The PDK used here is IHP SG13G2 with a modified .lib file: the timing, capacitance and power values were changed, while the .lef, .gds and wire RC files are unchanged. All results below are for the modified .lib, and differ from what the original PDK gives.

## config.mk

```make
export PLATFORM = ihp-sg13g2
export DESIGN_NAME = sad_column_feeder
export DESIGN_NICKNAME = d
export VERILOG_FILES = /design/src/rtl/sad_column_feeder.sv
export SDC_FILE = /design/constraint.sdc
export NUM_CORES = 2
export LEC_CHECK = 0
export BUFFER_PORTS_ARGS = -buffer_cell sg13g2_buf_2
export CORE_ASPECT_RATIO = 0.5
export CORE_UTILIZATION = 44
export CTS_CLUSTER_DIAMETER = 150
export CTS_CLUSTER_SIZE = 6
export DETAILED_ROUTE_END_ITERATION = 8
export LIB_FILES = /design/modified/sg13g2_stdcell_typ_1p20V_25C.lib
export PLACE_DENSITY_LB_ADDON = 0.15
export SLEW_MARGIN = 25
export SYNTH_ARGS = -nofsm -noshare
export SYNTH_HDL_FRONTEND = slang
export SYNTH_SLANG_ARGS = --single-unit
```

## constraint.sdc

```tcl
create_clock -name clk -period 52.1 [get_ports clk]
set_input_delay 13.025 -clock clk [delete_from_list [all_inputs] [get_ports clk]]
set_output_delay 13.025 -clock clk [all_outputs]
set_load 0.01 [all_outputs]
```

## src/rtl/sad_column_feeder.sv

```systemverilog
// sad_column_feeder
// Collects one NROWS x NCOLS block of per-pixel mismatch bits (row_cur ^ row_ref),
// one row per accepted handshake, then streams the block out column by column so
// that each column is the NROWS-bit input vector of the column tree adder.
// Single-buffered: the block is either filling (rows in) or draining (columns out).
//
// Ports:
//   clk        single clock
//   rst        asynchronous, active-high reset; discards any partial block
//   row_valid  input row present
//   row_ready  block can accept a row (high only while filling)
//   row_cur    current-frame bits of one row, bit c is column c
//   row_ref    reference-frame bits of the same row
//   col_valid  output column present (high only while draining)
//   col_ready  downstream accepts the column
//   col_data   column bits, bit r is the mismatch bit of row r
//   col_idx    index of the column currently presented
//   col_last   high with col_valid on the final column of the block
module sad_column_feeder #(
   parameter int unsigned NROWS  = 100,
   parameter int unsigned NCOLS  = 16,
   parameter int unsigned RIDX_W = $clog2(NROWS),
   parameter int unsigned CIDX_W = $clog2(NCOLS)
) (
   input  logic              clk,
   input  logic              rst,
   input  logic              row_valid,
   output logic              row_ready,
   input  logic [NCOLS-1:0]  row_cur,
   input  logic [NCOLS-1:0]  row_ref,
   output logic              col_valid,
   input  logic              col_ready,
   output logic [NROWS-1:0]  col_data,
   output logic [CIDX_W-1:0] col_idx,
   output logic              col_last
);

   typedef enum logic [0:0] {StFill, StDrain} state_e;

   state_e            state_q, state_d;
   logic [RIDX_W-1:0] row_cnt_q, row_cnt_d;
   logic [CIDX_W-1:0] col_cnt_q, col_cnt_d;
   logic [NCOLS-1:0]  mem_q [NROWS];
   logic [NCOLS-1:0]  row_xor;
   logic              row_fire;

   assign row_xor = row_cur ^ row_ref;

   // State, counters and mismatch array. The array is cleared on reset so a
   // discarded block can never leak into col_data.
   always_ff @(posedge clk or posedge rst) begin
      if (rst) begin
         state_q   <= StFill;
         row_cnt_q <= '0;
         col_cnt_q <= '0;
         for (int r = 0; r < NROWS; r++) begin
            mem_q[r] <= '0;
         end
      end else begin
         state_q   <= state_d;
         row_cnt_q <= row_cnt_d;
         col_cnt_q <= col_cnt_d;
         if (row_fire) begin
            mem_q[row_cnt_q] <= row_xor;
         end
      end
   end

   // Next state, counter updates and handshake outputs.
   always_comb begin
      state_d   = state_q;
      row_cnt_d = row_cnt_q;
      col_cnt_d = col_cnt_q;
      row_ready = 1'b0;
      col_valid = 1'b0;
      row_fire  = 1'b0;
      case (state_q)
         StFill: begin
            row_ready = 1'b1;
            if (row_valid) begin
               row_fire = 1'b1;
               if (row_cnt_q == RIDX_W'(NROWS - 1)) begin
                  row_cnt_d = '0;
                  col_cnt_d = '0;
                  state_d   = StDrain;
               end else begin
                  row_cnt_d = row_cnt_q + 1'b1;
               end
            end
         end
         StDrain: begin
            col_valid = 1'b1;
            if (col_ready) begin
               if (col_cnt_q == CIDX_W'(NCOLS - 1)) begin
                  col_cnt_d = '0;
                  state_d   = StFill;
               end else begin
                  col_cnt_d = col_cnt_q + 1'b1;
               end
            end
         end
         default: begin
            state_d = StFill;
         end
      endcase
   end

   // Column c is bit c of every stored row; held stable by col_cnt while stalled.
   always_comb begin
      col_data = '0;
      for (int r = 0; r < NROWS; r++) begin
         col_data[r] = mem_q[r][col_cnt_q];
      end
   end

   assign col_idx  = col_cnt_q;
   assign col_last = col_valid && (col_cnt_q == CIDX_W'(NCOLS - 1));

endmodule
```

## ihp-sg13g2_excerpts/config.mk

```make
# From ihp-sg13g2/config.mk (excerpt)
# The design's config.mk overrides what is set with ?=.
export DONT_USE_CELLS += \
sg13g2_lgcp_1 \
sg13g2_sighold \
sg13g2_slgcp_1 \
sg13g2_dfrbp_2
export IO_PLACER_V ?= Metal2
export IO_PLACER_H ?= Metal3
export MIN_ROUTING_LAYER    ?= Metal2
export MAX_ROUTING_LAYER    ?= Metal5
```

## ihp-sg13g2_excerpts/tech.lef

```lef
# From ihp-sg13g2/lef/sg13g2_tech.lef (excerpt)
LAYER Metal1
  TYPE ROUTING ;
  DIRECTION HORIZONTAL ;
  PITCH 0.42 ;
  WIDTH 0.16 ;
END Metal1
LAYER Metal2
  TYPE ROUTING ;
  DIRECTION VERTICAL ;
  PITCH 0.48 ;
  WIDTH 0.20 ;
END Metal2
LAYER Metal3
  TYPE ROUTING ;
  DIRECTION HORIZONTAL ;
  PITCH 0.42 ;
  WIDTH 0.20 ;
END Metal3
LAYER Metal4
  TYPE ROUTING ;
  DIRECTION VERTICAL ;
  PITCH 0.48 ;
  WIDTH 0.20 ;
END Metal4
LAYER Metal5
  TYPE ROUTING ;
  DIRECTION HORIZONTAL ;
  PITCH 0.42 ;
  WIDTH 0.20 ;
END Metal5
# From ihp-sg13g2/lef/sg13g2_stdcell.lef (excerpt)
SITE CoreSite
  CLASS CORE ;
  SIZE 0.48 BY 3.78 ;
END CoreSite
```

## ihp-sg13g2_excerpts/setRC.tcl

```tcl
# From ihp-sg13g2/setRC.tcl (excerpt)
# kohm/um and pF/um, for estimates until the routed wires are extracted.
set_layer_rc -layer Metal2 -resistance 2.53519E-03 -capacitance 1.69121E-04
set_layer_rc -layer Metal3 -resistance 1.54329E-03 -capacitance 1.82832E-04
set_layer_rc -layer Metal4 -resistance 6.31424E-04 -capacitance 1.66454E-04
set_layer_rc -layer Metal5 -resistance 6.84051E-04 -capacitance 8.57431E-05
set_wire_rc -signal -resistance 2.07259E-03 -capacitance 1.73072E-04
set_wire_rc -clock -resistance 2.48603E-03 -capacitance 1.44812E-04
```

## ihp-sg13g2_excerpts/modified/cells.lib

```liberty
/* modified .lib (not the original values) */
/* Excerpt of the modified library that the flow read. It holds, for a selection of cell families,
   the type with the most instances after synthesis. It also covers part of the worst setup path
   after layout. Delay tables are given for some arcs of that path, cut to the rows and columns near
   its slews and loads. Of an arc's conditions, only those that set its delay on the path are kept.
   Further tables are examples, with their first few index points only. Everything else is left out.
   */
/* /design/modified/sg13g2_stdcell_typ_1p20V_25C.lib (modified) */
library (sg13g2_stdcell_typ_1p20V_25C) {
  delay_model : table_lookup;
  capacitive_load_unit (1,pf);
  leakage_power_unit : "1pW";
  time_unit : "1ns";
  voltage_unit : "1V";
  nom_voltage : 1.2;
  power_lut_template (POWER_7x7ds1) {
    variable_1 : input_transition_time;
    variable_2 : total_output_net_capacitance;
  }
  lu_table_template (TIMING_DELAY_7x7ds1) {
    variable_1 : input_net_transition;
    variable_2 : total_output_net_capacitance;
  }
  power_lut_template (passive_POWER_7x1ds1) {
    variable_1 : input_transition_time;
  }
  cell (sg13g2_a21oi_1) {
    area : 9.072;
    cell_leakage_power : 170.571;
    pin (Y) {
      direction : "output";
      function : "!((A1*A2)+B1)";
      timing () {
        related_pin : "A1";
        timing_sense : negative_unate;
        timing_type : combinational;
        cell_rise (TIMING_DELAY_7x7ds1) {
          index_1 ("0.0186, 0.0966, 0.174");
          index_2 ("0.001, 0.0234");
          values ( \
            "0.0436265, 0.166194", \
            "0.0675625, 0.196381", \
            "0.080665, 0.22176" \
          );
        }
      }
    }
    pin (A1) {
      direction : "input";
      capacitance : 0.0039181;
    }
    pin (A2) {
      direction : "input";
      capacitance : 0.00396434;
    }
    pin (B1) {
      direction : "input";
      capacitance : 0.00374178;
    }
  }
  cell (sg13g2_and2_1) {
    area : 9.072;
    cell_leakage_power : 191.278;
    pin (X) {
      direction : "output";
      function : "(A*B)";
      timing () {
        related_pin : "A";
        timing_sense : positive_unate;
        timing_type : combinational;
        cell_rise (TIMING_DELAY_7x7ds1) {
          index_1 ("0.0186, 0.0966");
          index_2 ("0.001, 0.0234, 0.039");
          values ( \
            "0.0510491, 0.104013, 0.137664", \
            "0.0758351, 0.129549, 0.163141" \
          );
        }
      }
    }
    pin (A) {
      direction : "input";
      capacitance : 0.00249171;
    }
    pin (B) {
      direction : "input";
      capacitance : 0.0024854;
    }
  }
  cell (sg13g2_buf_1) {
    area : 7.2576;
    pin (X) {
      direction : "output";
      function : "A";
      timing () {
        related_pin : "A";
        timing_sense : positive_unate;
        timing_type : combinational;
        cell_rise (TIMING_DELAY_7x7ds1) {
          index_1 ("0.0966, 0.174, 0.3294");
          index_2 ("0.039, 0.0648, 0.108");
          values ( \
            "0.12344, 0.169402, 0.246415", \
            "0.13718, 0.183219, 0.260129", \
            "0.157559, 0.20339, 0.280211" \
          );
        }
      }
    }
    pin (A) {
      direction : "input";
      capacitance : 0.0024671;
    }
  }
  cell (sg13g2_buf_2) {
    area : 9.072;
    pin (X) {
      direction : "output";
      function : "A";
      timing () {
        related_pin : "A";
        timing_sense : positive_unate;
        timing_type : combinational;
        cell_fall (TIMING_DELAY_7x7ds1) {
          index_1 ("0.0186, 0.0966, 0.174");
          index_2 ("0.001, 0.0468");
          values ( \
            "0.0390705, 0.0784435", \
            "0.0622904, 0.102495", \
            "0.0775565, 0.11898" \
          );
        }
      }
    }
    pin (A) {
      direction : "input";
      capacitance : 0.00285499;
    }
  }
  cell (sg13g2_buf_4) {
    area : 14.5152;
    cell_leakage_power : 286.751;
    pin (X) {
      direction : "output";
      function : "A";
    }
    pin (A) {
      direction : "input";
      capacitance : 0.00403534;
    }
  }
  cell (sg13g2_dfrbpq_1) {
    area : 48.9888;
    cell_leakage_power : 684.091;
    pin (Q) {
      direction : "output";
      function : "IQ";
      timing () {
        related_pin : "CLK";
        timing_sense : non_unate;
        timing_type : rising_edge;
        cell_rise (TIMING_DELAY_7x7ds1) {
          index_1 ("0.0186, 0.0966");
          index_2 ("0.0234, 0.039, 0.0648");
          values ( \
            "0.161736, 0.193357, 0.245822", \
            "0.189582, 0.221288, 0.273492" \
          );
        }
      }
    }
    pin (CLK) {
      direction : "input";
      capacitance : 0.00357289;
      internal_power () {
        rise_power (passive_POWER_7x1ds1) {
          index_1 ("0.0186, 0.0966");
          values ( \
            "0.00994212, 0.00959445" \
          );
        }
      }
    }
    pin (D) {
      direction : "input";
      capacitance : 0.00183131;
    }
    pin (RESET_B) {
      direction : "input";
      capacitance : 0.00656179;
    }
    ff (IQ,IQN) {
      clear : "RESET_B'";
      clocked_on : "CLK";
      next_state : "D";
    }
  }
  cell (sg13g2_inv_1) {
    area : 5.4432;
    cell_leakage_power : 72.4537;
    pin (Y) {
      direction : "output";
      function : "!(A)";
      timing () {
        related_pin : "A";
        timing_sense : negative_unate;
        timing_type : combinational;
        cell_rise (TIMING_DELAY_7x7ds1) {
          index_1 ("0.0186, 0.0966, 0.174");
          index_2 ("0.001, 0.0234, 0.039");
          values ( \
            "0.0187139, 0.0772562, 0.116605", \
            "0.0362484, 0.115915, 0.156831", \
            "0.045008, 0.146537, 0.192226" \
          );
        }
      }
    }
    pin (A) {
      direction : "input";
      capacitance : 0.00395708;
    }
  }
  cell (sg13g2_mux4_1) {
    area : 38.1024;
    cell_leakage_power : 362.681;
    pin (X) {
      direction : "output";
      function : "(A0*(!S0*!S1))+(A1*(S0*!S1))+(A2*(!S0*S1))+(A3*(S0*S1))";
      timing () {
        related_pin : "A3";
        timing_sense : positive_unate;
        timing_type : combinational;
        cell_fall (TIMING_DELAY_7x7ds1) {
          index_1 ("0.0186, 0.0966");
          index_2 ("0.001, 0.0234, 0.039");
          values ( \
            "0.188811, 0.27785, 0.321895", \
            "0.222451, 0.311335, 0.355664" \
          );
        }
      }
      timing () {
        related_pin : "S0";
        timing_sense : negative_unate;
        timing_type : combinational;
        when : "(A2 * !A3 * S1)";
        cell_fall (TIMING_DELAY_7x7ds1) {
          index_1 ("0.0966, 0.174, 0.3294, 0.6408");
          index_2 ("0.001, 0.0234");
          values ( \
            "0.257871, 0.346754", \
            "0.285654, 0.37444", \
            "0.326533, 0.415109", \
            "0.387606, 0.476477" \
          );
        }
      }
    }
    pin (A0) {
      direction : "input";
      capacitance : 0.00300499;
    }
    pin (A1) {
      direction : "input";
      capacitance : 0.00298052;
    }
    pin (A2) {
      direction : "input";
      capacitance : 0.00300353;
    }
    pin (A3) {
      direction : "input";
      capacitance : 0.00307023;
    }
    pin (S0) {
      direction : "input";
      capacitance : 0.00890868;
    }
    pin (S1) {
      direction : "input";
      capacitance : 0.00541949;
    }
  }
  cell (sg13g2_nand2_1) {
    area : 7.2576;
    cell_leakage_power : 57.6844;
    pin (Y) {
      direction : "output";
      function : "!(A*B)";
      timing () {
        related_pin : "A";
        timing_sense : negative_unate;
        timing_type : combinational;
        cell_rise (TIMING_DELAY_7x7ds1) {
          index_1 ("0.0186, 0.0966, 0.174");
          index_2 ("0.001, 0.0234, 0.039");
          values ( \
            "0.0140852, 0.0538534, 0.0806595", \
            "0.0270975, 0.0802981, 0.10806", \
            "0.0335912, 0.101251, 0.132329" \
          );
        }
      }
      internal_power () {
        related_pin : "B";
        rise_power (POWER_7x7ds1) {
          index_1 ("0.0186, 0.0966, 0.174");
          index_2 ("0.001, 0.0234");
          values ( \
            "0.00174552, 0.00187754", \
            "0.00160901, 0.00175573", \
            "0.00171311, 0.00170054" \
          );
        }
      }
    }
    pin (A) {
      direction : "input";
      capacitance : 0.00271277;
    }
    pin (B) {
      direction : "input";
      capacitance : 0.00279943;
    }
  }
  cell (sg13g2_nor2_1) {
    area : 7.2576;
    cell_leakage_power : 67.168;
    pin (Y) {
      direction : "output";
      function : "!(A+B)";
      timing () {
        related_pin : "A";
        timing_sense : negative_unate;
        timing_type : combinational;
        cell_rise (TIMING_DELAY_7x7ds1) {
          index_1 ("0.0186, 0.0966");
          index_2 ("0.001, 0.0234");
          values ( \
            "0.0272661, 0.112396", \
            "0.0426469, 0.132626" \
          );
        }
      }
    }
    pin (A) {
      direction : "input";
      capacitance : 0.00383126;
    }
    pin (B) {
      direction : "input";
      capacitance : 0.00367802;
    }
  }
  cell (sg13g2_o21ai_1) {
    area : 9.072;
    cell_leakage_power : 111.443;
    pin (Y) {
      direction : "output";
      function : "!((A1+A2)*B1)";
      timing () {
        related_pin : "A1";
        timing_sense : negative_unate;
        timing_type : combinational;
        cell_rise (TIMING_DELAY_7x7ds1) {
          index_1 ("0.0186, 0.0966");
          index_2 ("0.001, 0.0234, 0.039");
          values ( \
            "0.0721888, 0.241517, 0.357463", \
            "0.102976, 0.276515, 0.392766" \
          );
        }
      }
      internal_power () {
        related_pin : "B1";
        rise_power (POWER_7x7ds1) {
          index_1 ("0.0186, 0.0966, 0.174");
          index_2 ("0.001, 0.0234");
          values ( \
            "0.00238207, 0.00310443", \
            "0.00216635, 0.00277245", \
            "0.00237491, 0.00256898" \
          );
        }
      }
    }
    pin (A1) {
      direction : "input";
      capacitance : 0.00451788;
    }
    pin (A2) {
      direction : "input";
      capacitance : 0.0044764;
    }
    pin (B1) {
      direction : "input";
      capacitance : 0.0043009;
    }
  }
  cell (sg13g2_or2_1) {
    area : 9.072;
    cell_leakage_power : 90.767;
    pin (X) {
      direction : "output";
      function : "(A+B)";
      timing () {
        related_pin : "A";
        timing_sense : positive_unate;
        timing_type : combinational;
        cell_rise (TIMING_DELAY_7x7ds1) {
          index_1 ("0.0186, 0.0966");
          index_2 ("0.001, 0.0234");
          values ( \
            "0.0496027, 0.10766", \
            "0.0823068, 0.140825" \
          );
        }
      }
    }
    pin (A) {
      direction : "input";
      capacitance : 0.00274031;
    }
    pin (B) {
      direction : "input";
      capacitance : 0.0025498;
    }
  }
  cell (sg13g2_xnor2_1) {
    area : 14.5152;
    cell_leakage_power : 194.767;
    pin (Y) {
      direction : "output";
      function : "!(A^B)";
      timing () {
        related_pin : "A";
        timing_sense : non_unate;
        timing_type : combinational;
        cell_rise (TIMING_DELAY_7x7ds1) {
          index_1 ("0.0186, 0.0966");
          index_2 ("0.001, 0.0234, 0.039");
          values ( \
            "0.0543961, 0.186415, 0.276347", \
            "0.0819378, 0.218583, 0.308879" \
          );
        }
      }
    }
    pin (A) {
      direction : "input";
      capacitance : 0.00747698;
    }
    pin (B) {
      direction : "input";
      capacitance : 0.00676745;
    }
  }
}
```

The following results are with the modified .lib, not the original.
# == Word-level counts from Yosys, hierarchy flattened ==
# Cells that the tools add are included.
# W data, S select, Z words.
# op_classes
add_sub_neg,2
mul,0
div,0
n_lt_le_gt_ge,3
n_eq_ne,5
shifts,0
muxes,218
n_bitwise,3
reduce_logical,4
# op_table
cell,count
$bwmux W1600,1
$bmux W1 S4,100
$demux W16 S7,1
$mux W1,108
$mux W16,1
$mux W4,4
$xor A16 B16 Y16,1
$ge A8 B8 Y1 const B,1
$lt A8 B1 Y1 const B,1
$not A7 Y8,1
$pmux W4 S2,1
$add A7 B1 Y7 const B,1
$eq A7 B7 Y1 const B,1
$mux W7,1
$ne A2 B2 Y1 const B,3
$lt A4 B5 Y1 const B,1
$add A4 B1 Y4 const B,1
$eq A4 B4 Y1 const B,1
$reduce_and A3 Y1,1
$logic_and A1 B1 Y1,2
$pmux W1 S2,1
$reduce_and A2 Y1,1
$not A1 Y1,1
# word_totals
reg_bits,1612
latchBits,0
ram_bits,0
romBits,0
in_bits,36
wordCells,338
mem_count,0

# == Logic depth before layout (Yosys ltp) ==
# logic_depth
ltp_word,6
depth_mapped,11

# == Least setup slack after synthesis ==
# Ideal clock, no wire load.
# synth_timing
kind,reg2out
from,register col_cnt_q[0] (netlist: col_idx[0])
to,output port col_data[11]
arrival_ps,907
t_required_ps,39075
slack_ps,38168
path_stages_with_launch,7
path_cell_list,dfrbpq_1 buf_16 buf_16 buf_8 buf_4 mux4_1 mux4_1
# synth_via
elab_chain_cells,2
# synth_lines
item,line,text
from (decl),42,"logic [CIDX_W-1:0] col_cnt_q, col_cnt_d;"
from (signal assigned),62,col_cnt_q <= col_cnt_d;
$bmux W1 S4,112,col_data[r] = mem_q[r][col_cnt_q];
$mux W1 (implied by the code),112,
to (decl),33,"output logic [NROWS-1:0] col_data,"
# Every way passes these cells. The select of a mux whose other input is x is not followed.

# == Final worst setup path ==
# Ends and elaborated chain as after synthesis.

# == Cells and area after synthesis, for the excerpt's cell types ==
# synth_cell_usage
cell,count,area_um2
dfrbpq_1,1612,78969.9
o21ai_1,1290,11702.9
nand2_1,1111,8063.2
a21oi_1,775,7030.8
nor2_1,758,5501.3
buf_4,315,4572.3
buf_1,229,1662.0
mux4_1,205,7811.0
buf_2,201,1823.5
inv_1,109,593.3
and2_1,35,317.5
xnor2_1,19,275.8
or2_1,2,18.1
types not in the excerpt (26),875,11227.5
all cells,7536,139569.1

# == Cell delays on the worst setup path of the routed design ==
# With extracted wires. A load is pins plus wire; the timer also models wire resistance, so a delay can differ from the table's value at that load.
# layout_launch
kind,reg2out
launch_clk_at_ns,0.2662
# layout_path_arcs
cell,pins,edges,input_wire_delay_ns,in_slew_ns,output_load_pF,cell_delay_ns,out_arrival_ns
dfrbpq_1,CLK to Q,rise to rise,0.0000,0.0147,0.0481,0.2098,0.4760
buf_1,A to X,rise to rise,0.0013,0.1457,0.0451,0.1425,0.6198
buf_1,A to X,rise to rise,0.0009,0.1209,0.0472,0.1419,0.7626
buf_1,A to X,rise to rise,0.0005,0.1261,0.0594,0.1645,0.9276
buf_1,A to X,rise to rise,0.0011,0.1576,0.0509,0.1542,1.0830
buf_1,A to X,rise to rise,0.0003,0.1360,0.0592,0.1659,1.2492
buf_1,A to X,rise to rise,0.0010,0.1571,0.0782,0.2028,1.4530
buf_1,A to X,rise to rise,0.0025,0.2061,0.1028,0.2534,1.7089
mux4_1,S0 to X,rise to fall,0.0018,0.2692,0.0064,0.3320,2.0427
mux4_1,A3 to X,fall to fall,0.0001,0.0563,0.0085,0.2348,2.2775
buf_2,A to X,fall to fall,0.0001,0.0591,0.0125,0.0610,2.3386
# layout_path_end
arrival_ns,2.3389
t_required_ns,39.0750
slack_ns,36.7362

The following results are with the modified .lib, not the original.
==> flow_summary.yaml <==
layout:
  multiInputGateArea_mm2: 0.04925
  finalNonFillerCells: 8463
  fin_util: 0.5018
  nets: 8449
  drive_above_1_share: 0.06499
  diodes: 0
  final_area_mm2: 0.1570
  final_cell_mix: "dfrbpq_1, o21ai_1, buf_1"
  num-fill-cells: 17319
  seqCellArea_mm2: 0.07897
  area_growth_pct: 12.47
  final_common_cell: "dfrbpq_1"
detailed_routing:
  drt.antenna.violating_nets: 0
  first_pass_iters: 5
  wl_per_cell_um: 36.99
  num_vias: 57330
  drt_iter0_drc: 2798
  viasPerCell: 6.774
  drt-total-wl_mm: 313.0
  remaining_drc_errors: 0
power_and_ir_drop:
  total_power_mw: 4.643
  p_leak_nw: 9796
  ir_drop_uv: 576.5
  p_per_area_mw_per_mm2: 29.58
worst_setup_path:
  start_kind: "flip-flop"
  critPathMaxFanout: 8
  required_ps: 39070
  path_class: "reg -> out"
  cp-end-kind: "output pin"
  arrival_ps: 2340
timing:
  finalSetupTns_ps: 0
  setup_violations: 0
  finalClockSkew_ps: 11.37
  worst_pin_slew_ps: 1035
  setup_ws_ps: 36740
  whs_ps: 209.0
  relSlewSlack: 0.5873
  hold_viol: 0
  slew_viol_final: 0
  period_needed_ps: 15360
  min_period_over_period: 0.2949
  fanout_violations: 0
  rsz0062_at_grt: "no"
  fmax_mhz: 65.09
logic_synthesis:
  ys_ff_latch: 1612
  netlist_area_mm2: 0.1396
  synth_comb_area_leader: "compound AO/OA/AOI/OAI gates"
  syn_nets: 7572
  synth-compound-area-share: 0.1497
  yosys.cell_types.count: 39
  ys_seq_area_frac: 0.5658
  synthFlopType: "dfrbpq_1"
  yosys.area_share.simple: 0.1325
  synth.avg_cell_area_um2: 18.52
  synthXorXnorAreaFrac: 0.002184
  muxShareOfSynthArea: 0.06845
  synth_cells: 7536
  ys_warn_count: 1
placement:
  portBuffers: 142
  place_ws_ps: 36960
  dpl.cell_count: 8069
  dp_hpwl_mm: 225.5
  dpl_cell_area_mm2: 0.1391
  place_congestion: 0.4398
floorplanning:
  core_area_mm2: 0.3129
  die_h_um: 433.3
  die_w_um: 831.5
  start_util: 0.4461
  ios: 143
  dieArea_mm2: 0.3603
  rows: 104
  taps: 0
global_routing:
  antenna_found_initial: 1
  grt_max_degree: 9
  overflow: 0
  track_usage: 0.1082
  grt_pass1_wl_mm: 460.7
  grt_pass1_vias: 58987
cts:
  cts_tree: "done"
  ctsRootBufferMaster: "buf_16"
  clk_pin_slew_ps: 10
  cts.repair.resized: 0
  clock_path_buffers: 4
  post-cts-setup-buffers: 0
  cts_buffers: 342
  hold_buffers: 0
  htree_levels: 6
  clk_latency_ps: 270
  cts.sink_count: 1612
hold_path:
  hp-class: "reg -> reg"
job:
  maxCapViolations: 0
run_status:
  outcome: "completed"
[power breakdown]
part / internal, mW / switching, mW
clock network: 1.25 / 0.515
registers: 1.75 / 0.0671
logic: 0.428 / 0.621
[kinds of logic (layout without fill, tap and decap cells)]
logic type                Yosys count  in the layout
AOI/OAI and AO/OA                2241           2241
xor gates and xnor gates           21             21
buffers and inverters             964           1891
DFF                              1612           1612
muxes                             301            301
and+or+nand+nor                  2397           2397
[cell type report]
type	instances	share of cell area
clock inverters	1	0.00004623
multi-input cells	4960	0.3137
clock buffers	393	0.1136
inverters	112	0.003964
flip-flops and latches	1612	0.5031
repair buffers	1385	0.06567
[worst max-delay path: stages (launching register included)]
cell	delay (ps)
dfrbpq_1	210
buf_1	140
buf_1	140
buf_1	160
buf_1	150
buf_1	170
buf_1	200
buf_1	250
mux4_1	330
mux4_1	230
buf_2	60
[synthesized netlist by cell type, types with 2 or more instances]
| library cell | n | area (µm²) |
|---|---|---|
| dfrbpq_1 | 1612 | 78970 |
| o21ai_1 | 1290 | 11700 |
| nand2_1 | 1111 | 8063 |
| a21oi_1 | 775 | 7031 |
| nor2_1 | 758 | 5501 |
| buf_4 | 315 | 4572 |
| nand2b_1 | 245 | 2223 |
| buf_1 | 229 | 1662 |
| mux4_1 | 205 | 7811 |
| buf_2 | 201 | 1823 |
| nand3_1 | 128 | 1161 |
| inv_1 | 109 | 593.3 |
| buf_8 | 100 | 2359 |
| a22oi_1 | 97 | 1052 |
| mux2_1 | 96 | 1742 |
| a221oi_1 | 56 | 812.9 |
| nor3_1 | 40 | 362.9 |
| and2_1 | 35 | 317.5 |
| nand4_1 | 27 | 293.9 |
| nor2b_1 | 27 | 244.9 |
| a21o_1 | 23 | 292.1 |
| xnor2_1 | 19 | 275.8 |
| buf_16 | 7 | 317.5 |
| nand3b_1 | 5 | 63.50 |
| and3_1 | 3 | 38.10 |
| nor2_2 | 3 | 32.66 |
| nor4_1 | 3 | 32.66 |
| and3_2 | 2 | 25.40 |
| inv_4 | 2 | 21.77 |
| nand2_2 | 2 | 21.77 |
| or2_1 | 2 | 18.14 |
| xor2_1 | 2 | 29.03 |
[routing by layer]
layer	vias up	global-route usage	routed length [µm]
Metal5	-	0	0
Metal4	0	0.0009574	5315
Metal3	686	0.1943	153400
Metal2	27678	0.2405	154400
Metal1	28966	-	-
[registers in the layout (all words and copies together), names as in the netlist]
register and cells:
col_idx 4, mem_q 1600, row_cnt_q 7, state_q 1
[final timing paths]
path	from	to	slack, ps	depth (start not counted)
max	col_idx[0]	col_data[11]	36740	10
min	mem_q[837]	mem_q[837]	210	2
max in group asynchronous	rst	mem_q[867]	37270	14
max reg2reg	row_cnt_q[3]	mem_q[1264]	50130	8
min reg2reg	mem_q[837]	mem_q[837]	210	2
min in group asynchronous	rst	mem_q[75]	13050	2
No activity file was read; power rests on OpenSTA's default activity.
